`src/rtl/output_buffer_3x3_pkg.sv`:
```
// Shared types, geometry constants and address helper for the padded 3x3 output buffer.
// The layer geometry is fixed here so that every file in the slice agrees on the widths.
package output_buffer_3x3_pkg;

    localparam int unsigned DATA_WIDTH   = 8;
    localparam int unsigned OUT_CHANNELS = 3;
    localparam int unsigned IN_WIDTH     = 5;
    localparam int unsigned IN_HEIGHT    = 5;

    localparam int unsigned PAD_W = IN_WIDTH + 2;
    localparam int unsigned PAD_H = IN_HEIGHT + 2;
    localparam int unsigned N_PIX = IN_WIDTH * IN_HEIGHT;
    localparam int unsigned DEPTH = PAD_W * PAD_H * OUT_CHANNELS;

    localparam int unsigned WR_ADDR_W = $clog2(DEPTH);
    localparam int unsigned RD_ADDR_W = $clog2(N_PIX);
    localparam int unsigned CH_W      = (OUT_CHANNELS > 1) ? $clog2(OUT_CHANNELS) : 1;
    localparam int unsigned COL_W     = $clog2(PAD_W);
    localparam int unsigned ROW_W     = $clog2(PAD_H);

    typedef enum logic [1:0] {
        ST_PAD   = 2'd0,
        ST_FILL  = 2'd1,
        ST_DRAIN = 2'd2
    } state_t;

    typedef struct packed {
        logic                  en;
        logic                  is_padding;
        logic [WR_ADDR_W-1:0]  addr;
        logic [DATA_WIDTH-1:0] data;
    } buf_wr_t;

    // Padded-raster coordinate to flat buffer address, channel fastest.
    function automatic logic [WR_ADDR_W-1:0] buf_addr(input logic [ROW_W-1:0] row_p,
                                                      input logic [COL_W-1:0] col_p,
                                                      input logic [CH_W-1:0]  ch);
        return WR_ADDR_W'((32'(row_p) * 32'(PAD_W) + 32'(col_p)) * 32'(OUT_CHANNELS) + 32'(ch));
    endfunction

endpackage

```
`src/rtl/output_buffer_3x3_ctrl_if.sv`:
```
// Stream-in, buffer-control and window-out signals of the output buffer sequencer.
// master: the sequencer; slave: the surrounding conv engine, buffer and next layer.
interface output_buffer_3x3_ctrl_if;
    import output_buffer_3x3_pkg::*;

    logic [DATA_WIDTH-1:0] s_data;
    logic                  s_valid;
    logic                  s_ready;
    logic [DATA_WIDTH-1:0] buf_wr_data;
    logic [WR_ADDR_W-1:0]  buf_wr_addr;
    logic                  buf_is_padding;
    logic                  buf_wr_en;
    logic [RD_ADDR_W-1:0]  buf_rd_addr;
    logic                  buf_rd_en;
    logic                  m_valid;
    logic                  m_ready;
    logic                  frame_done;

    modport master (
        input  s_data, s_valid, m_ready,
        output s_ready, buf_wr_data, buf_wr_addr, buf_is_padding, buf_wr_en,
               buf_rd_addr, buf_rd_en, m_valid, frame_done
    );

    modport slave (
        output s_data, s_valid, m_ready,
        input  s_ready, buf_wr_data, buf_wr_addr, buf_is_padding, buf_wr_en,
               buf_rd_addr, buf_rd_en, m_valid, frame_done
    );

endinterface

```
`src/rtl/output_buffer_3x3_raster_cnt.sv`:
```
// Nested ch -> col -> row raster counter; skip_col jumps from the end of a channel sweep
// straight to the last column so a caller can walk only the border of a padded frame.
module output_buffer_3x3_raster_cnt #(
    parameter int unsigned N_CH  = 3,
    parameter int unsigned N_COL = 7,
    parameter int unsigned N_ROW = 7,
    parameter int unsigned CH_W  = 2,
    parameter int unsigned COL_W = 3,
    parameter int unsigned ROW_W = 3
) (
    input  logic             clk,
    input  logic             rst,
    input  logic             en,
    input  logic             skip_col,
    output logic [CH_W-1:0]  ch,
    output logic [COL_W-1:0] col,
    output logic [ROW_W-1:0] row,
    output logic             wrap
);

    logic ch_last;
    logic col_last;
    logic row_last;

    assign ch_last  = (ch  == CH_W'(N_CH - 1));
    assign col_last = (col == COL_W'(N_COL - 1));
    assign row_last = (row == ROW_W'(N_ROW - 1));
    assign wrap     = en && ch_last && col_last && row_last;

    always_ff @(posedge clk) begin
        if (rst) begin
            ch  <= '0;
            col <= '0;
            row <= '0;
        end else if (en) begin
            if (ch_last) begin
                ch <= '0;
                if (skip_col) begin
                    col <= COL_W'(N_COL - 1);
                end else if (col_last) begin
                    col <= '0;
                    row <= row_last ? '0 : row + ROW_W'(1);
                end else begin
                    col <= col + COL_W'(1);
                end
            end else begin
                ch <= ch + CH_W'(1);
            end
        end
    end

endmodule

```
`src/rtl/output_buffer_3x3_ctrl.sv`:
```
// Sequencer for the padded 3x3 output buffer: border clear, frame fill, window drain.
// OUTPUT_BUFFER_3X3_CTRL_PAD_EN enables the one-shot border-zeroing PAD pass after reset.
module output_buffer_3x3_ctrl
    import output_buffer_3x3_pkg::*;
(
    input  logic                     clk,
    input  logic                     rst,
    output_buffer_3x3_ctrl_if.master bus
);

`ifdef OUTPUT_BUFFER_3X3_CTRL_PAD_EN
    localparam state_t RST_STATE = ST_PAD;
`else
    localparam state_t RST_STATE = ST_FILL;
`endif

    state_t               state;
    state_t               state_nxt;
    buf_wr_t              wr_q;
    buf_wr_t              wr_d;
    logic                 s_ready_q;
    logic                 s_ready_d;
    logic                 m_valid_q;
    logic                 m_valid_d;
    logic                 frame_done_q;
    logic                 frame_done_d;
    logic [RD_ADDR_W-1:0] rd_addr_q;
    logic [RD_ADDR_W-1:0] rd_addr_d;
    logic                 rd_done_q;
    logic                 rd_done_d;
    logic                 fire;
    logic                 rd_issue;
    logic                 last_accept;

    logic [CH_W-1:0]      fill_ch;
    logic [COL_W-1:0]     fill_col;
    logic [ROW_W-1:0]     fill_row;
    logic                 fill_wrap;

    assign fire        = (state == ST_FILL) && s_ready_q && bus.s_valid;
    // Read issue is combinational on m_ready so a stalled window is never overwritten.
    assign rd_issue    = !rst && (state == ST_DRAIN) && !rd_done_q && (!m_valid_q || bus.m_ready);
    assign last_accept = (state == ST_DRAIN) && rd_done_q && m_valid_q && bus.m_ready;

    output_buffer_3x3_raster_cnt #(
        .N_CH (OUT_CHANNELS), .N_COL(IN_WIDTH), .N_ROW(IN_HEIGHT),
        .CH_W (CH_W),         .COL_W(COL_W),    .ROW_W(ROW_W)
    ) u_fill_cnt (
        .clk     (clk),
        .rst     (rst),
        .en      (fire),
        .skip_col(1'b0),
        .ch      (fill_ch),
        .col     (fill_col),
        .row     (fill_row),
        .wrap    (fill_wrap)
    );

`ifdef OUTPUT_BUFFER_3X3_CTRL_PAD_EN
    logic [CH_W-1:0]  pad_ch;
    logic [COL_W-1:0] pad_col;
    logic [ROW_W-1:0] pad_row;
    logic             pad_wrap;
    logic             pad_skip;

    // Interior rows only touch column 0 and the last column.
    assign pad_skip = (pad_row != '0) && (pad_row != ROW_W'(PAD_H - 1)) && (pad_col == '0);

    output_buffer_3x3_raster_cnt #(
        .N_CH (OUT_CHANNELS), .N_COL(PAD_W), .N_ROW(PAD_H),
        .CH_W (CH_W),         .COL_W(COL_W), .ROW_W(ROW_W)
    ) u_pad_cnt (
        .clk     (clk),
        .rst     (rst),
        .en      (state == ST_PAD),
        .skip_col(pad_skip),
        .ch      (pad_ch),
        .col     (pad_col),
        .row     (pad_row),
        .wrap    (pad_wrap)
    );
`endif

    // State and registered outputs.
    always_ff @(posedge clk) begin
        if (rst) begin
            state        <= RST_STATE;
            wr_q         <= '0;
            s_ready_q    <= 1'b0;
            m_valid_q    <= 1'b0;
            frame_done_q <= 1'b0;
            rd_addr_q    <= '0;
            rd_done_q    <= 1'b0;
        end else begin
            state        <= state_nxt;
            wr_q         <= wr_d;
            s_ready_q    <= s_ready_d;
            m_valid_q    <= m_valid_d;
            frame_done_q <= frame_done_d;
            rd_addr_q    <= rd_addr_d;
            rd_done_q    <= rd_done_d;
        end
    end

    // Next-state logic.
    always_comb begin
        state_nxt = state;
        case (state)
`ifdef OUTPUT_BUFFER_3X3_CTRL_PAD_EN
            ST_PAD:   if (pad_wrap) state_nxt = ST_FILL;
`else
            ST_PAD:   state_nxt = ST_FILL;
`endif
            ST_FILL:  if (fill_wrap) state_nxt = ST_DRAIN;
            ST_DRAIN: if (last_accept) state_nxt = ST_FILL;
            default:  state_nxt = ST_FILL;
        endcase
    end

    // Next values of the registered outputs.
    always_comb begin
        wr_d         = '0;
        s_ready_d    = (state_nxt == ST_FILL);
        m_valid_d    = m_valid_q;
        frame_done_d = 1'b0;
        rd_addr_d    = rd_addr_q;
        rd_done_d    = rd_done_q;
        case (state)
`ifdef OUTPUT_BUFFER_3X3_CTRL_PAD_EN
            ST_PAD: begin
                wr_d.en         = 1'b1;
                wr_d.is_padding = 1'b1;
                wr_d.addr       = buf_addr(pad_row, pad_col, pad_ch);
            end
`endif
            ST_FILL: begin
                if (fire) begin
                    wr_d.en   = 1'b1;
                    wr_d.addr = buf_addr(fill_row + ROW_W'(1), fill_col + COL_W'(1), fill_ch);
                    wr_d.data = bus.s_data;
                end
            end
            ST_DRAIN: begin
                if (rd_issue) begin
                    m_valid_d = 1'b1;
                    if (rd_addr_q == RD_ADDR_W'(N_PIX - 1)) begin
                        rd_done_d = 1'b1;
                    end else begin
                        rd_addr_d = rd_addr_q + RD_ADDR_W'(1);
                    end
                end else if (m_valid_q && bus.m_ready) begin
                    m_valid_d = 1'b0;
                end
                if (last_accept) begin
                    frame_done_d = 1'b1;
                    rd_addr_d    = '0;
                    rd_done_d    = 1'b0;
                end
            end
            default: ;
        endcase
    end

    assign bus.s_ready        = s_ready_q;
    assign bus.buf_wr_en      = wr_q.en;
    assign bus.buf_wr_addr    = wr_q.addr;
    assign bus.buf_wr_data    = wr_q.data;
    assign bus.buf_is_padding = wr_q.is_padding;
    assign bus.buf_rd_en      = rd_issue;
    assign bus.buf_rd_addr    = rd_addr_q;
    assign bus.m_valid        = m_valid_q;
    assign bus.frame_done     = frame_done_q;

endmodule

```
`src/flat_wrapper.sv`:
```
// flat-port wrapper written by rule: the top's interface ports become plain ports
module output_buffer_3x3_ctrl_flat import output_buffer_3x3_pkg::*;
  (clk, rst, bus_s_data, bus_s_valid, bus_m_ready, bus_s_ready, bus_buf_wr_data, bus_buf_wr_addr, bus_buf_is_padding, bus_buf_wr_en, bus_buf_rd_addr, bus_buf_rd_en, bus_m_valid, bus_frame_done);
  output_buffer_3x3_ctrl_if bus_i ();
  input  logic clk;
  input  logic rst;
  input wire logic [$bits(bus_i.s_data)-1:0] bus_s_data;
  input wire logic [$bits(bus_i.s_valid)-1:0] bus_s_valid;
  input wire logic [$bits(bus_i.m_ready)-1:0] bus_m_ready;
  output wire logic [$bits(bus_i.s_ready)-1:0] bus_s_ready;
  output wire logic [$bits(bus_i.buf_wr_data)-1:0] bus_buf_wr_data;
  output wire logic [$bits(bus_i.buf_wr_addr)-1:0] bus_buf_wr_addr;
  output wire logic [$bits(bus_i.buf_is_padding)-1:0] bus_buf_is_padding;
  output wire logic [$bits(bus_i.buf_wr_en)-1:0] bus_buf_wr_en;
  output wire logic [$bits(bus_i.buf_rd_addr)-1:0] bus_buf_rd_addr;
  output wire logic [$bits(bus_i.buf_rd_en)-1:0] bus_buf_rd_en;
  output wire logic [$bits(bus_i.m_valid)-1:0] bus_m_valid;
  output wire logic [$bits(bus_i.frame_done)-1:0] bus_frame_done;
  assign bus_i.s_data = bus_s_data;
  assign bus_i.s_valid = bus_s_valid;
  assign bus_i.m_ready = bus_m_ready;
  assign bus_s_ready = bus_i.s_ready;
  assign bus_buf_wr_data = bus_i.buf_wr_data;
  assign bus_buf_wr_addr = bus_i.buf_wr_addr;
  assign bus_buf_is_padding = bus_i.buf_is_padding;
  assign bus_buf_wr_en = bus_i.buf_wr_en;
  assign bus_buf_rd_addr = bus_i.buf_rd_addr;
  assign bus_buf_rd_en = bus_i.buf_rd_en;
  assign bus_m_valid = bus_i.m_valid;
  assign bus_frame_done = bus_i.frame_done;
  output_buffer_3x3_ctrl u_core (.clk(clk), .rst(rst), .bus(bus_i));
endmodule
```
`config.mk`:
```
export PLATFORM = asap7
export DESIGN_NAME = output_buffer_3x3_ctrl_flat
export DESIGN_NICKNAME = d
export VERILOG_FILES = /design/src/rtl/output_buffer_3x3_pkg.sv /design/src/rtl/output_buffer_3x3_ctrl_if.sv /design/src/rtl/output_buffer_3x3_raster_cnt.sv /design/src/rtl/output_buffer_3x3_ctrl.sv /design/src/flat_wrapper.sv
export SDC_FILE = /design/constraint.sdc
export NUM_CORES = 1
export LEC_CHECK = 0
export BUFFER_PORTS_ARGS = -buffer_cell BUFx4_ASAP7_75t_R
export CORE_UTILIZATION = 50
export CORNER = BC
export CTS_CLUSTER_DIAMETER = 25
export CTS_CLUSTER_SIZE = 30
export DETAILED_ROUTE_END_ITERATION = 8
export HOLD_SLACK_MARGIN = 12.0
export PLACE_DENSITY = 0.73
export SYNTH_ARGS = -nofsm -noshare
export SYNTH_HDL_FRONTEND = slang
export SYNTH_HIERARCHICAL = 1
export SYNTH_MINIMUM_KEEP_SIZE = 0
export SYNTH_SLANG_ARGS = --single-unit
```
`constraint.sdc`:
```
# times in ps, capacitances in fF
create_clock -name clk -period 640 [get_ports clk]
set_clock_uncertainty 20 [all_clocks]
set_input_delay 96 -clock clk [delete_from_list [all_inputs] [get_ports clk]]
set_output_delay 96 -clock clk [all_outputs]
set_load 0.5 [all_outputs]
```
==> results.toml, run 1 <==
[critical_path]
r2r_slack_ps = 110
r2r_start = "u_core/u_fill_cnt/col[0]"
crit_chain = "INVx2 > NAND2x2 > XNOR2x2 > XNOR2x2 > FAx1 > INVx1 > XNOR2x2 > FAx1 > AND2x2 > AO21x1 > AO31x2 > OR2x4 > AO221x1 > AND3x1 > OA21x2"
critPathArrivalTime_ps = 540
start_kind = "flip-flop"
end_kind = "flip-flop"
cpMostUsedCell = "XNOR2x2"
crit_path_max_incr_delay_ps = 88
rr_worst_depth = 15
cp_num_cells = 15
slowest_stage = "FAx1"
critPathMaxFanout = 10
cp.required_ps = 651
r2r_end = "u_core/bus.buf_wr_addr[5]"
critical_path.top_delay_family = "adder cells"
cp_num_buf_inv = 2
worstSetupPathType = "reg -> reg"

[floorplanning]
pin_count = 39
die-area_um2 = 97.1
coreArea_um2 = 58.8
rows = 28
start_util_pct = 52.5
dieHeight_um = 9.85
chipWidth_um = 9.85

[global_routing]
grt_overflow = 0
grtUsageTotal_pct = 6.56
grt_start_max_net_pins = 19
grt_pass1_vias = 2053
grt_pass1_wl_um = 848

[timing]
fin_crit_ps = 530
final_hold_viol_count = 0
report.final.slew_viol_count = 0
setup_viol = 0
clock.fmax_mhz = 1890
min_period_over_period_pct = 82.8
setup_tns_ps = 0
max-slew-margin-rel_pct = 63.7
grt_setup_unrepaired = "false"
holdWs_ps = 29.3
worstMarginPinSlew_ps = 116

[cts]
cts_buffers = 5
clock_path_buffers = 2
cts_tree = "built"
htreeDepth = 2
clock_sinks = 36
cts-resized-gates = 0
path_clk_slew_ps = 26
postCtsSetupBuffers = 0
cts-root-buf = "BUFx2"
clk_latency_ps = 39
cts_hold_buf = 0

[power]
fin_total_pwr_mw = 0.164
p_sw_share_pct = 21.5
power_density_mw_per_mm2 = 4520
p_clk_share_pct = 40.4
power.internal_mw = 0.129
seqPwrFrac_pct = 52.5
ir_worst_vdd_mv = 2.06
combPwrFrac_pct = 7.1
p_sw_mw = 0.0354
p_leak_nw = 25.4

[synthesis]
netlist_area_um2 = 30.8
ys.flop_type = "DFFHQNx1"
synthDistinctLibCells = 41
ys_ff_latch = 36
postSynthCellCount = 256
synthArstFlopShare_pct = 0
avgSynthCellArea_um2 = 0.120
yosys_warnings = 34
yosysSeqAreaShare_pct = 34.0

[placed_design]
dpl.hpwl_um = 377
gp_congestion = 0.493
port_buffers = 37

[run]
cap_violations = 0

[drt]
drt_iter0_drc = 23
wl_um = 478
routedWlPerCell_um = 1.36
first_pass_iters = 2
route.detailed.drc = 0
ant_nets = 0
viasPerCell = 5.79
vias = 2031

[finish]
drive_gt1_share_pct = 37.6
area_growth_pct = 17.9
fin_util_pct = 61.9
fin_nets = 309
diodes = 0

[run_status]
status = "complete, no violations"

[hold_path]
hold_class = "reg -> reg"
hold_path_end = "u_core/bus.buf_rd_addr[1]"
worstHoldPathCells = 2
min_from = "u_core/bus.buf_rd_addr[1]"
-- synth_stat cells (5+ instances only) --
cell type / number / share of area [%]
AND2x2: 23 / 6.5
AND3x1: 17 / 4.8
AO21x1: 8 / 2.3
AOI21x1: 5 / 1.9
DFFHQNx1: 36 / 34
INVx1: 52 / 7.4
NAND2x1: 9 / 2.6
NOR2x1: 13 / 3.7
OA21x2: 10 / 3.3
OAI21x1: 5 / 1.9
OR3x1: 12 / 3.4
XNOR2x2: 9 / 4.7
-- cell usage in the layout (no fill, tap or decap), types with 5 or more instances in the layout --
cell type	count
BUFx2	6
BUFx4	37
AO21x1	8
XNOR2x2	9
AOI21x1	5
OAI21x1	5
NOR2x1	13
AND2x2	23
AND3x1	17
OR3x1	12
NAND2x1	9
INVx1	52
DFFHQNx1	36
OA21x2	10
-- power groups by stage --
stage / Combinational [mW] / Clock (mW) / Sequential [mW]
CTS: 0.0117 / 0.0675 / 0.0863
global route: 0.0122 / 0.0699 / 0.0864
global placement: 0.0115 / 0 / 0.0897
detailed placement: 0.0116 / 0 / 0.0897
finish: 0.0116 / 0.0664 / 0.0863
floorplan: 0.00753 / 0 / 0.0896
-- through the flow --
stage	instances	setup WS, ps	instance area [µm²]
2_1_floorplan	259	148	31.0
3_3_place_gp	343	121	35.4
3_5_place_dp	343	113	35.4
4_1_cts	351	112	36.4
5_1_grt	351	95.0	36.4
6_report	351	110	36.4
-- cell type report --
cell class              count  area, µm²
multi-input cells         155       16.8
well taps                  56       1.63
flip-flops and latches     36       10.5
tie cells                   4      0.175
inverters                  55       2.52
fillers                   330       22.4
clock buffers               8      0.991
repair buffers             37       3.78
-- how the worst max path moves through the flow --
| stage | endpoint | start |
|---|---|---|
| 6_report | u_core/bus.buf_wr_addr[5] | u_core/u_fill_cnt/col[0] |
| 5_1_grt | u_core/bus.buf_wr_addr[5] | u_core/u_fill_cnt/col[0] |
| 4_1_cts | u_core/bus.buf_wr_addr[5] | u_core/u_fill_cnt/col[0] |
| 3_5_place_dp | u_core/bus.buf_wr_addr[5] | u_core/u_fill_cnt/col[0] |
| 3_3_place_gp | u_core/bus.buf_wr_addr[5] | u_core/u_fill_cnt/col[0] |
| 2_1_floorplan | u_core/bus.buf_wr_addr[5] | u_core/u_fill_cnt/col[0] |
-- metal layers --
layer	global-route usage, %	share of wire [%]	vias to the layer above	wire [µm]
M1	-	-	876	-
M2	13.9	41	1063	194
M3	13.9	51	71	242
M4	2.29	6.1	21	29
M5	1.60	2.3	0	11
M6	0	0	0	0
M7	0	0	-	0
-- worst min-delay path, cell delays in order, from the launching register on --
cell and delay, ps:
DFFHQNx1 44, NAND2x1 7, AND3x1 12
-- kinds of logic after synthesis --
family	after synthesis	share of synthesized area, %
and+or+nand+nor	94	28.0
buffers and inverters	64	11.4
AOI/OAI and AO/OA	41	15.4
DFF	36	34.0
xor gates and xnor gates	16	8.51
adders and majority gates	4	2.41
other	1	0.142
-- registers in the layout, indices dropped and copies added (netlist names) --
| name | cells |
|---|---|
| u_core/bus.m_valid | 1 |
| u_core/state | 2 |
| u_core/rd_done_q | 1 |
| u_core/bus.buf_wr_en | 1 |
| u_core/bus.buf_wr_addr | 8 |
| u_core/bus.frame_done | 1 |
| u_core/bus.buf_wr_data | 8 |
| u_core/bus.s_ready | 1 |
| u_core/bus.buf_rd_addr | 5 |
| u_core/u_fill_cnt/ch | 2 |
| u_core/u_fill_cnt/col | 3 |
| u_core/u_fill_cnt/row | 3 |
(Power assumes the default switching activity.)
==> run 2, diff against run 1 <==
Settings changed: ABC_AREA set to 1, PLACE_DENSITY 0.73 to 0.76.
Clock period 640 ps to 480 ps, I/O delays scaled along.
==> results.toml, run 2 <==
[finish]
fin_util_pct = 61.0
mostFrequentLayoutCell = "INVx1"
fin_nets = 321
most-common-layout-cells = "INVx1, BUFx4, DFFHQNx1, NOR2x1, AND3x1"
diodes = 0
area_growth_pct = 17.9
drive_gt1_share_pct = 31.6
fillCellCount = 345

[timing]
min_period_over_period_pct = 87.1
final_hold_viol_count = 0
clock.fmax_mhz = 2390
grt_setup_unrepaired = "false"
setup_ws_ps = 62.0
max-slew-margin-rel_pct = 75.1
report.final.slew_viol_count = 0
setup_tns_ps = 0
setup_viol = 0
holdWs_ps = 20.5
worstMarginPinSlew_ps = 79.5
fin_crit_ps = 418

[global_routing]
grt_start_max_net_pins = 14
grtUsageTotal_pct = 5.76
grt_overflow = 0
grt_pass1_wl_um = 774
grt_pass1_vias = 1995

[drt]
drt_iter0_drc = 3
route.detailed.drc = 0
ant_nets = 0
viasPerCell = 5.56
first_pass_iters = 3
routedWlPerCell_um = 1.19
wl_um = 436
vias = 2029

[floorplanning]
coreArea_um2 = 63.0
start_util_pct = 51.7
die-area_um2 = 101
pin_count = 39
chipWidth_um = 10.1
rows = 29
dieHeight_um = 10.1

[placed_design]
place_ws_ps = 61.2
port_buffers = 37
dpl.hpwl_um = 370
gp_congestion = 0.539

[synthesis]
postSynthCellCount = 268
ys.flop_type = "DFFHQNx1"
netlist_area_um2 = 32.6
synth_top_area_share_pct = 32.2
synthTopCellsByArea = "DFFHQNx1, INVx1, NOR2x1, OAI21x1, AOI21x1"
synth_top_cell_by_area = "DFFHQNx1"
synthArstFlopShare_pct = 0
synthDistinctLibCells = 32
synth.most_common_cell = "INVx1"
yosys_warnings = 34
ys_ff_latch = 36
synthTopCellsByCount = "INVx1, DFFHQNx1, NOR2x1"
avgSynthCellArea_um2 = 0.122
yosysSeqAreaShare_pct = 32.2

[run]
cap_violations = 0

[cts]
htreeDepth = 2
path_clk_slew_ps = 27
clock_path_buffers = 2
cts-root-buf = "BUFx2"
cts_buffers = 5
cts-resized-gates = 0
cts_hold_buf = 0
clk_latency_ps = 39
postCtsSetupBuffers = 0
clock_sinks = 36
cts_tree = "built"

[critical_path]
worstSetupPathType = "reg -> reg"
crit_path_max_incr_delay_ps = 60
critPathMaxFanout = 10
cp_num_buf_inv = 3
cp.required_ps = 490
critical_path.top_delay_family = "XOR/XNOR gates"
end_kind = "flip-flop"
start_kind = "flip-flop"
critPathArrivalTime_ps = 428
crit_chain = "INVx3 > XOR2x1 > XOR2x2 > AND2x2 > FAx1 > INVx1 > XOR2x2 > FAx1 > INVx1 > FAx1 > AOI21x1 > NOR2x2 > XOR2x2 > NOR2x2"
slowest_stage = "FAx1"

[power]
p_leak_nw = 25.6
ir_worst_vdd_mv = 1.90
power_density_mw_per_mm2 = 6080

[hold_path]
hold_class = "reg -> reg"

[run_status]
status = "complete, no violations"
run 2: cell type report:
class	instances	area (µm²)	share of cell area, %
sequential	36	10.5	27.3
timing repair buffer	37	3.78	9.83
clock inverter	1	0.0729	0.190
inverter	62	2.87	7.48
clock buffer	7	1.04	2.70
tap	58	1.69	4.40
tie	3	0.131	0.342
multi-input combinational	161	18.3	47.7
run 2: metrics by stage:
step	total power, mW	instance area (µm²)	cells
floorplan	0.135	32.7	270
global placement	0.141	37.3	357
detailed placement	0.141	37.3	357
CTS	0.235	38.4	365
global route	0.239	38.4	365
finish	0.234	38.4	365
run 2: cell families (layout without fill, tap and decap cells):
| group | after synthesis | after routing | synth area share (%) |
|---|---|---|---|
| AOI/OAI and AO/OA | 54 | 54 | 18.7 |
| other | 1 | 3 | 0.134 |
| DFF | 36 | 36 | 32.2 |
| and+or+nand+nor | 90 | 90 | 28.6 |
| adders and majority gates | 3 | 3 | 1.88 |
| buffers and inverters | 70 | 107 | 11.4 |
| xor gates and xnor gates | 14 | 14 | 6.98 |
run 2: routing by layer:
layer  global-route usage (%)  routed length (µm)  vias to the layer above
M1                          -                   -                      888
M2                       12.4                 169                     1029
M3                       10.9                 204                       86
M4                       1.99                  35                       26
M5                       2.96                  26                        0
M6                          0                   0                        0
M7                          0                   0                        -
run 2: path summary, 6_finish.rpt:
path / cells past startpoint / from / endpoint / slack (ps)
setup / recovery: 14 / u_core/u_fill_cnt/col[0] / u_core/bus.buf_wr_addr[5] / 62
setup reg to reg: 14 / u_core/u_fill_cnt/col[0] / u_core/bus.buf_wr_addr[5] / 62
hold / removal: 1 / u_core/rd_done_q / u_core/rd_done_q / 20
hold reg to reg: 1 / u_core/rd_done_q / u_core/rd_done_q / 20
run 2: power breakdown:
| group | switching (mW) | internal [mW] | total [mW] |
|---|---|---|---|
| sequential | 0.000957 | 0.114 | 0.115 |
| clock | 0.0405 | 0.0569 | 0.0974 |
| combinational | 0.0106 | 0.0105 | 0.0210 |
==> run 3, diff against run 2 <==
Settings changed: BUFFER_PORTS_ARGS -buffer_cell BUFx4_ASAP7_75t_R to unset, DONT_BUFFER_PORTS set to 1, PLACE_DENSITY 0.76 to 0.68.
Clock period 480 ps to 447 ps, I/O delays scaled along.
==> results.toml, run 3 (synthesized netlist as in run 2, its figures left out) <==
[critical_path]
critPathMaxFanout = 10
cp.required_ps = 458
start_kind = "flip-flop"
critPathArrivalTime_ps = 426
rr_worst_depth = 14
end_kind = "flip-flop"
worstSetupPathType = "reg -> reg"

[global_routing]
grt_pass1_vias = 1950
grt_overflow = 0
grt_start_max_net_pins = 14
grtUsageTotal_pct = 5.84
grt_pass1_wl_um = 776

[finish]
multiInputGateArea_um2 = 18.3
drive_gt1_share_pct = 25.5
most-common-layout-cells = "INVx1, DFFHQNx1, NOR2x1, AND3x1, OAI21x1"
fin_nets = 296
mostFrequentLayoutCell = "INVx1"
fillCellCount = 354
final_cells = 340
fin_util_pct = 56.8
area_growth_pct = 9.75
seqCellArea_um2 = 10.5
diodes = 0

[power]
combPwrFrac_pct = 7.3
power.internal_mw = 0.193
power_density_mw_per_mm2 = 7050
p_clk_share_pct = 43.6
p_leak_nw = 22.8
seqPwrFrac_pct = 49.1
p_sw_share_pct = 23.5
p_sw_mw = 0.0593
ir_worst_vdd_mv = 1.94

[timing]
setup_tns_ps = 0
final_hold_viol_count = 0
report.final.slew_viol_count = 0
min_period_over_period_pct = 92.9
clock.fmax_mhz = 2410
fin_crit_ps = 415
setup_viol = 0
worstMarginPinSlew_ps = 78.8
max-slew-margin-rel_pct = 75.4
grt_setup_unrepaired = "false"

[run_status]
status = "complete, no violations"

[run]
cap_violations = 0

[cts]
cts_tree = "built"
postCtsSetupBuffers = 0
cts_buffers = 5
clock_path_buffers = 2
clk_latency_ps = 40
htreeDepth = 2
cts-root-buf = "BUFx2"
clock_sinks = 36
path_clk_slew_ps = 30
cts-resized-gates = 0

[drt]
drt_iter0_drc = 22
vias = 1916
ant_nets = 0
route.detailed.drc = 0
wl_um = 435
viasPerCell = 5.64
routedWlPerCell_um = 1.28
first_pass_iters = 2

[floorplanning]
pin_count = 39
coreArea_um2 = 63.0
start_util_pct = 51.7
die-area_um2 = 101
chipWidth_um = 10.1
rows = 29
dieHeight_um = 10.1

[placed_design]
gp_congestion = 0.539
dpl.hpwl_um = 362
dp.cells = 321
port_buffers = 0

[hold_path]
hold_class = "in -> reg"
worstHoldPathCells = 2
-- run 3: stage by stage --
step	total power, mW	hold WS, ps	area [µm²]	setup slack, ps
floorplan	0.145	17.6	32.7	45.5
global placement	0.144	19.8	33.6	35.7
detailed placement	0.144	19.6	33.6	30.1
CTS	0.253	14.0	35.6	31.0
global route	0.258	12.3	35.8	15.9
finish	0.252	14.0	35.8	31.9
-- run 3: worst paths after layout --
check                              end                startpoint  slack (ps)
max          u_core/bus.buf_wr_addr[5]  u_core/u_fill_cnt/col[0]          32
min          u_core/bus.buf_wr_data[7]             bus_s_data[7]          14
max reg2reg  u_core/bus.buf_wr_addr[5]  u_core/u_fill_cnt/col[0]          32
min reg2reg           u_core/rd_done_q          u_core/rd_done_q          22
-- run 3: area by class of cell --
cell class                 instances  area share (%)
tie                                3           0.367
clock buffer                       7            2.89
tap                               58            4.73
sequential                        36            29.4
timing repair buffer              12            2.49
multi-input combinational        161            51.2
clock inverter                     1           0.897
inverter                          62            8.03
-- run 3: power by group through the flow --
stage	logic, mW	registers, mW	clock network (mW)
final	0.0184	0.124	0.110
after global routing	0.0194	0.124	0.115
after CTS	0.0183	0.124	0.111
after detailed placement	0.0158	0.129	0
after global placement	0.0157	0.129	0
after floorplan	0.0162	0.129	0
-- run 3: routing by layer --
metal  wire length (µm)  up-vias  global-route usage (%)  share of wire, %
M7                    0        -                       0                 0
M6                    0        0                       0                 0
M5                   23        0                    2.49               5.3
M4                   35       27                    2.64               8.0
M3                  202       64                    11.2                46
M2                  172      986                    12.3                40
M1                    -      839                       -                 -
-- run 3: what timing repair did --
action,in CTS,in global routing
hold buffers,9,2
endpoints found under the setup margin,0,0
endpoints found under the hold margin,17,2
-- run 3: worst max-delay path, stage by stage, from the launching register on --
cell	delay [ps]
DFFHQNx1	50
INVx3	22
XOR2x1	25
XOR2x2	32
AND2x2	18
FAx1	60
INVx1	30
XOR2x2	34
FAx1	14
INVx1	12
FAx1	20
AOI21x1	25
NOR2x2	12
XOR2x2	23
NOR2x2	7
